===== src/rtl/reg_file_16x16.sv =====
// 16x16 general-purpose register file: one-hot decoded write, two bypassed
// combinational read ports, and a per-register pending-write scoreboard.
module reg_file_16x16 (
   input  logic        clk,
   input  logic        rst_n,
   input  logic [15:0] wordline,
   input  logic [15:0] wr_data,
   input  logic [3:0]  rd_addr_a,
   input  logic [3:0]  rd_addr_b,
   output logic [15:0] rd_data_a,
   output logic [15:0] rd_data_b,
   input  logic        busy_set_en,
   input  logic [3:0]  busy_set_id,
   output logic        busy_a,
   output logic        busy_b,
   output logic        wl_err
);

   logic [15:0] regs_q [16];
   logic [15:0] regs_d [16];
   logic [15:0] busy_q, busy_d;
   logic        wl_err_q, wl_err_d;

   logic wl_multi;
   logic wl_legal;
   logic byp_a, byp_b;

   // Clearing the lowest set bit leaves something only if two or more were set.
   assign wl_multi = |(wordline & (wordline - 16'd1));
   assign wl_legal = (|wordline) & ~wl_multi;

   assign byp_a = wl_legal & wordline[rd_addr_a];
   assign byp_b = wl_legal & wordline[rd_addr_b];

   always_comb begin
      regs_d   = regs_q;
      busy_d   = busy_q;
      wl_err_d = wl_err_q | wl_multi;
      for (int k = 1; k < 16; k++) begin
         if (wl_legal && wordline[k]) begin
            regs_d[k] = wr_data;
            busy_d[k] = 1'b0;
         end
      end
      // Set after clear so a newly issued producer wins over the retiring one.
      if (busy_set_en && (busy_set_id != 4'd0)) begin
         busy_d[busy_set_id] = 1'b1;
      end
      regs_d[0] = 16'd0;
      busy_d[0] = 1'b0;
   end

   always_ff @(posedge clk) begin
      if (!rst_n) begin
         for (int k = 0; k < 16; k++) begin
            regs_q[k] <= 16'd0;
         end
         busy_q   <= 16'd0;
         wl_err_q <= 1'b0;
      end else begin
         regs_q   <= regs_d;
         busy_q   <= busy_d;
         wl_err_q <= wl_err_d;
      end
   end

   always_comb begin
      rd_data_a = 16'd0;
      if (rd_addr_a != 4'd0) begin
         rd_data_a = byp_a ? wr_data : regs_q[rd_addr_a];
      end
   end

   always_comb begin
      rd_data_b = 16'd0;
      if (rd_addr_b != 4'd0) begin
         rd_data_b = byp_b ? wr_data : regs_q[rd_addr_b];
      end
   end

   // busy_q[0] is held at zero, so address 0 never reports busy.
   assign busy_a = busy_q[rd_addr_a] & ~byp_a;
   assign busy_b = busy_q[rd_addr_b] & ~byp_b;
   assign wl_err = wl_err_q;

endmodule


===== config.mk =====
export PLATFORM = ihp-sg13g2
export DESIGN_NAME = reg_file_16x16
export DESIGN_NICKNAME = d
export VERILOG_FILES = /design/src/rtl/reg_file_16x16.sv
export SDC_FILE = /design/constraint.sdc
export NUM_CORES = 1
export LEC_CHECK = 0
export ABC_CLOCK_PERIOD_IN_PS = 2300
export BUFFER_PORTS_ARGS = -buffer_cell sg13g2_buf_2
export CAP_MARGIN = 15
export CORE_ASPECT_RATIO = 0.9
export CORE_MARGIN = 22
export CORE_UTILIZATION = 53
export CTS_CLUSTER_DIAMETER = 30
export DETAILED_ROUTE_END_ITERATION = 10
export HOLD_SLACK_MARGIN = 0.03
export PLACE_DENSITY = 0.75
export SLEW_MARGIN = 20
export SYNTH_ARGS = -nofsm -noshare
export SYNTH_HDL_FRONTEND = slang
export SYNTH_SLANG_ARGS = --single-unit
export TNS_END_PERCENT = 30

===== constraint.sdc =====
create_clock -name clk -period 2.3 [get_ports clk]
set_input_delay 0.46 -clock clk [delete_from_list [all_inputs] [get_ports clk]]
set_output_delay 0.46 -clock clk [all_outputs]
set_load 0.03 [all_outputs]

=== After elaboration in Yosys (flattened, before gate mapping) ===
Cells that the tools add are included.

* Input bits: 47
* Word-level logic and storage cells: 97
* Register bits: 273

* Order comparisons: 6
* Mux-type cells: 36
* Bitwise logic cells: 13
* Add/subtract/negate cells: 1
* Reductions and logical operators: 22

{| class="wikitable"
|+ Operator list
! kind !! number
|-
| two-way mux 16 bit || 9
|-
| binary-select mux 16 bit (select 4 bit) || 2
|-
| OR reduction 16 bit || 2
|-
| two-way mux 1 bit || 20
|-
| logical AND 1 bit || 17
|-
| AND 16 bit || 1
|-
| binary-select mux 1 bit (select 4 bit) || 4
|-
| OR 16 bit || 1
|-
| subtractor 16 x 1 -> 16 bit (second input constant) || 1
|-
| less-than comparator 4 x 5 -> 1 bit (second input constant) || 3
|-
| nonzero test 4 bit || 3
|-
| greater-or-equal comparator 5 bit (second input constant) || 2
|-
| inverter 4 -> 5 bit || 2
|-
| AND 1 bit || 5
|-
| demux 1 bit (select 4 bit) || 1
|-
| greater-or-equal comparator 4 x 1 -> 1 bit (second input constant) || 1
|-
| inverter 1 bit || 3
|-
| OR 1 bit || 1
|}

=== Depth between registers and ports, before layout ===
* Depth in word-level cells: 9
* Mapped depth: 12

=== Least setup slack after synthesis ===
OpenSTA, ideal clock, no wires.

* Kind: input-to-output
* From: in wordline[1]
* To: out rd_data_a[10]
* Slack: -103 ps
* Cell stages on the path: 11
* Required time: 1,840 ps
* Arrival time: 1,943 ps
* Path through: buf_8 > or4_1 > buf_4 > nor3_2 > a221oi_1 > or4_1 > buf_4 > a221oi_1 > buf_4 > buf_4 > mux2_1

* Longest elaborated chain between the ends: 8
* Elaborated cells on any way between the ends: 11
* Those cells by class: add/sub: 1; mux: 4; bitwise: 4; reduce/logical: 2

{| class="wikitable"
|+ Ends and longest elaborated chain
! element !! line !! text
|-
| start: declaration || 6 || <nowiki>input logic [15:0] wordline,</nowiki>
|-
| subtractor 16 x 1 -> 16 bit || 29 || <nowiki>assign wl_multi = |(wordline & (wordline - 16'd1));</nowiki>
|-
| AND 16 bit || 29 ||
|-
| OR reduction 16 bit || 29 ||
|-
| inverter 1 bit || 30 || <nowiki>assign wl_legal = (|wordline) & ~wl_multi;</nowiki>
|-
| AND 1 bit || 30 ||
|-
| AND 1 bit * || 32 || <nowiki>assign byp_a = wl_legal & wordline[rd_addr_a];</nowiki>
|-
| two-way mux 16 bit * || 70 || <nowiki>rd_data_a = byp_a ? wr_data : regs_q[rd_addr_a];</nowiki>
|-
| two-way mux 16 bit * || 69 || <nowiki>if (rd_addr_a != 4'd0) begin</nowiki>
|-
| end: declaration || 10 || <nowiki>output logic [15:0] rd_data_a,</nowiki>
|}

Mark *: on every way between the ends. The rest lies on a longest branch, timed or not. The select of a mux whose other input is x is not followed.

=== Worst setup path in the final report ===
* From: in wordline[7]
* To: out rd_data_a[12]

Same word-level chain as after synthesis.

==> results by group <==
Finish
  – Most common cell after layout, fill and taps aside: and2_1
  – Nets: 2050
  – Fin area: 40200 um2
  – Most frequent cells in the layout: 283 x and2_1, 274 x mux2_1, 256 x dfrbpq_1, 256 x tiehi, 149 x buf_1
  – Final Util: 71.7%
  – Share of cells above drive strength 1: 18.3%
  – Synth-to-layout area growth: 32.7%
  – Antenna Cells: 0

Setup path
  – R2R depth: 2
  – Crit start category: input port
  – Worst endpoint required time: 1.84 ns
  – Worst reg2reg startpoint: regs_q[61]
  – Endpoint class of the critical path: output port
  – R2R setup slack: 1.72 ns
  – Reg-to-Reg End: regs_q[61]
  – CP max FO: 6
  – CP arrival: 1.92 ns
  – WS Path Type: input port to output port

Timing
  – Period utilisation layout: 104%
  – Max-fanout violation count: 1
  – Fin. max-slew vios: 0
  – RSZ-0062 raised after global routing: yes
  – Tightest Pin Transition: 0.570 ns
  – Crit path time final: 2.38 ns
  – TNS Setup: -2.14 ns
  – Final count of negative-setup-slack endpoints: 34
  – Slew headroom: 77.2%
  – Final hold slack: 0.277 ns
  – Max Freq: 419 MHz
  – Setup slack after layout: -0.0849 ns
  – Endpoints failing hold: 0
  – Clk_skew: 0 ns

Place
  – Post-Place Setup Slack: -0.242 ns
  – Hpwl dp: 53.8 mm
  – Post-DP Area: 34000 um2
  – I/O Buffers: 81
  – Routability Congestion: 0.484

Min path
  – Worst min-delay path class: input port to flip-flop
  – Worst hold path depth: 3
  – Hold wc startpoint: wr_data[7]
  – Hold Path Sink: regs_q[55]

Clocking
  – Cts bufs inserted: 100
  – TritonCTS Sinks: 256
  – CTS H-tree depth: 4
  – CTS tree: built
  – Bufs on Longest Clock Path: 3
  – Clk Latency, worst-skew pair: 0.40 ns
  – Clock Tree Root: buf_8
  – Clock transition at path regs: 0.02 ns

Synth
  – Synthesized instance count: 1469
  – Sequential element share of the synthesized area: 41.4%
  – Synth top area share: 41.4%
  – Yosys reg bits: 256
  – Synthesized area per cell: 20.6 um2
  – Synth warn: 1
  – Main synth FF type: dfrbpq_1
  – Post-synthesis cell area: 30300 um2
  – Biggest area consumer among synthesized cells: dfrbpq_1
  – Synth area leaders: dfrbpq_1 41%, mux2_1 17%, mux4_1 15%
  – Library cells used by synthesis: 29

Floorplanning
  – Tap Cells: 0
  – Starting density of the core: 54.0%
  – Number of top-level pins: 82
  – Die area: 80200 um2
  – Chip Height: 271 um
  – Core area: 56100 um2
  – Die width: 296 um
  – # rows: 59

Global route
  – Vias in the first global route: 13700
  – Grt ovf: 0
  – GRT Util Overall: 12.2%
  – Largest net degree at the start of global routing: 17
  – Antenna violations before repair: 0
  – First-pass GRT wire length: 111 mm

Detailed routing
  – DRT Pass-1 Iters: 5
  – Avg WL per Cell: 36.6 um
  – Initial DRC count: 1092
  – Antenna Nets Post-Route: 0
  – Via-per-instance ratio: 6.55
  – Vias: 13600
  – DRC Markers: 0
  – Final WL: 75.9 mm

Status
  – Failing checks: fanout limit, setup timing
  – Status: complete, but fails checks

Pwr
  – Maximum vdd ir drop: 6300 uV
  – Leak Pwr: 1.39 uW
  – PwrDens: 418 nW/um2

Flow run
  – Max-Cap Viols: 0
worst max path at each step:
stage                           start       endpoint  slack (ns)  cells after the start
final                     wordline[7]  rd_data_a[12]       -0.08                     11
after global routing      wordline[7]  rd_data_a[12]       -0.16                     11
after CTS                 wordline[7]  rd_data_a[13]       -0.07                     11
after detailed placement  wordline[1]  rd_data_a[13]       -0.24                     10
after global placement    wordline[1]  rd_data_a[10]       -0.19                     10
after floorplan           wordline[1]  rd_data_b[10]       -0.03                     11
registers in the layout (all words and copies together) (netlist names):
name,cells
busy_q,15
regs_q,240
wl_err,1
stage by stage:
step | instances | total power [uW]
4_1_cts | 2067 | 16800
5_1_grt | 2074 | 17100
6_report | 2074 | 16800
3_5_place_dp | 1891 | 6950
3_3_place_gp | 1891 | 6940
2_1_floorplan | 1724 | 6680
worst max-delay path, stage by stage:
cell	delay [ns]
buf_16	0.06
or4_1	0.27
or4_1	0.24
a21oi_2	0.09
nand2b_1	0.07
a221oi_1	0.15
buf_2	0.13
buf_8	0.09
buf_1	0.08
mux2_2	0.18
buf_4	0.10
per-layer routing:
metal   wire [um]  global-route usage [%]
Metal2      39900                    31.4
Metal3      31700                    18.3
Metal4       4210                   0.823
Metal5         60                       0
where the power goes:
group | switching (uW) | internal [uW]
Combinational | 475 | 452
Sequential | 3.18 | 6050
Clock | 2450 | 7380
cell type report:
class,instances,area (um2)
clock buffer,120,5270
clock inverter,53,339
fill,2225,15900
inverter,18,98.0
multi-input combinational,1007,15500
sequential,256,12500
tie,256,1860
timing repair buffer,364,4570
cells in the mapped netlist, types with 5 or more instances:
master / instances
a21oi_1: 36
a221oi_1: 27
mux2_1: 292
buf_4: 26
buf_2: 22
nand2_1: 26
nor3_1: 12
nand3_1: 35
nor2b_1: 22
buf_16: 13
and2_1: 283
buf_8: 5
a22oi_1: 14
dfrbpq_1: 256
nor2_1: 31
o21ai_1: 46
a21o_1: 17
nand2b_1: 28
mux4_1: 121
buf_1: 121
inv_1: 18
cells by family after synthesis:
group	count (synthesis)	synth area share, %
mux	413	32.7
flops	256	41.4
simple gates	453	13.4
compound gates	141	5.01
buf+inv	205	7.46
other cells	1	0.0239
what timing repair did:
action,4_1_cts,5_1_grt
pin swaps,9,4
hold buffers,0,0
endpoints found under the setup margin,33,34
resized for setup,46,19
setup buffers,3,7
Power figures use the tool's default switching activity.
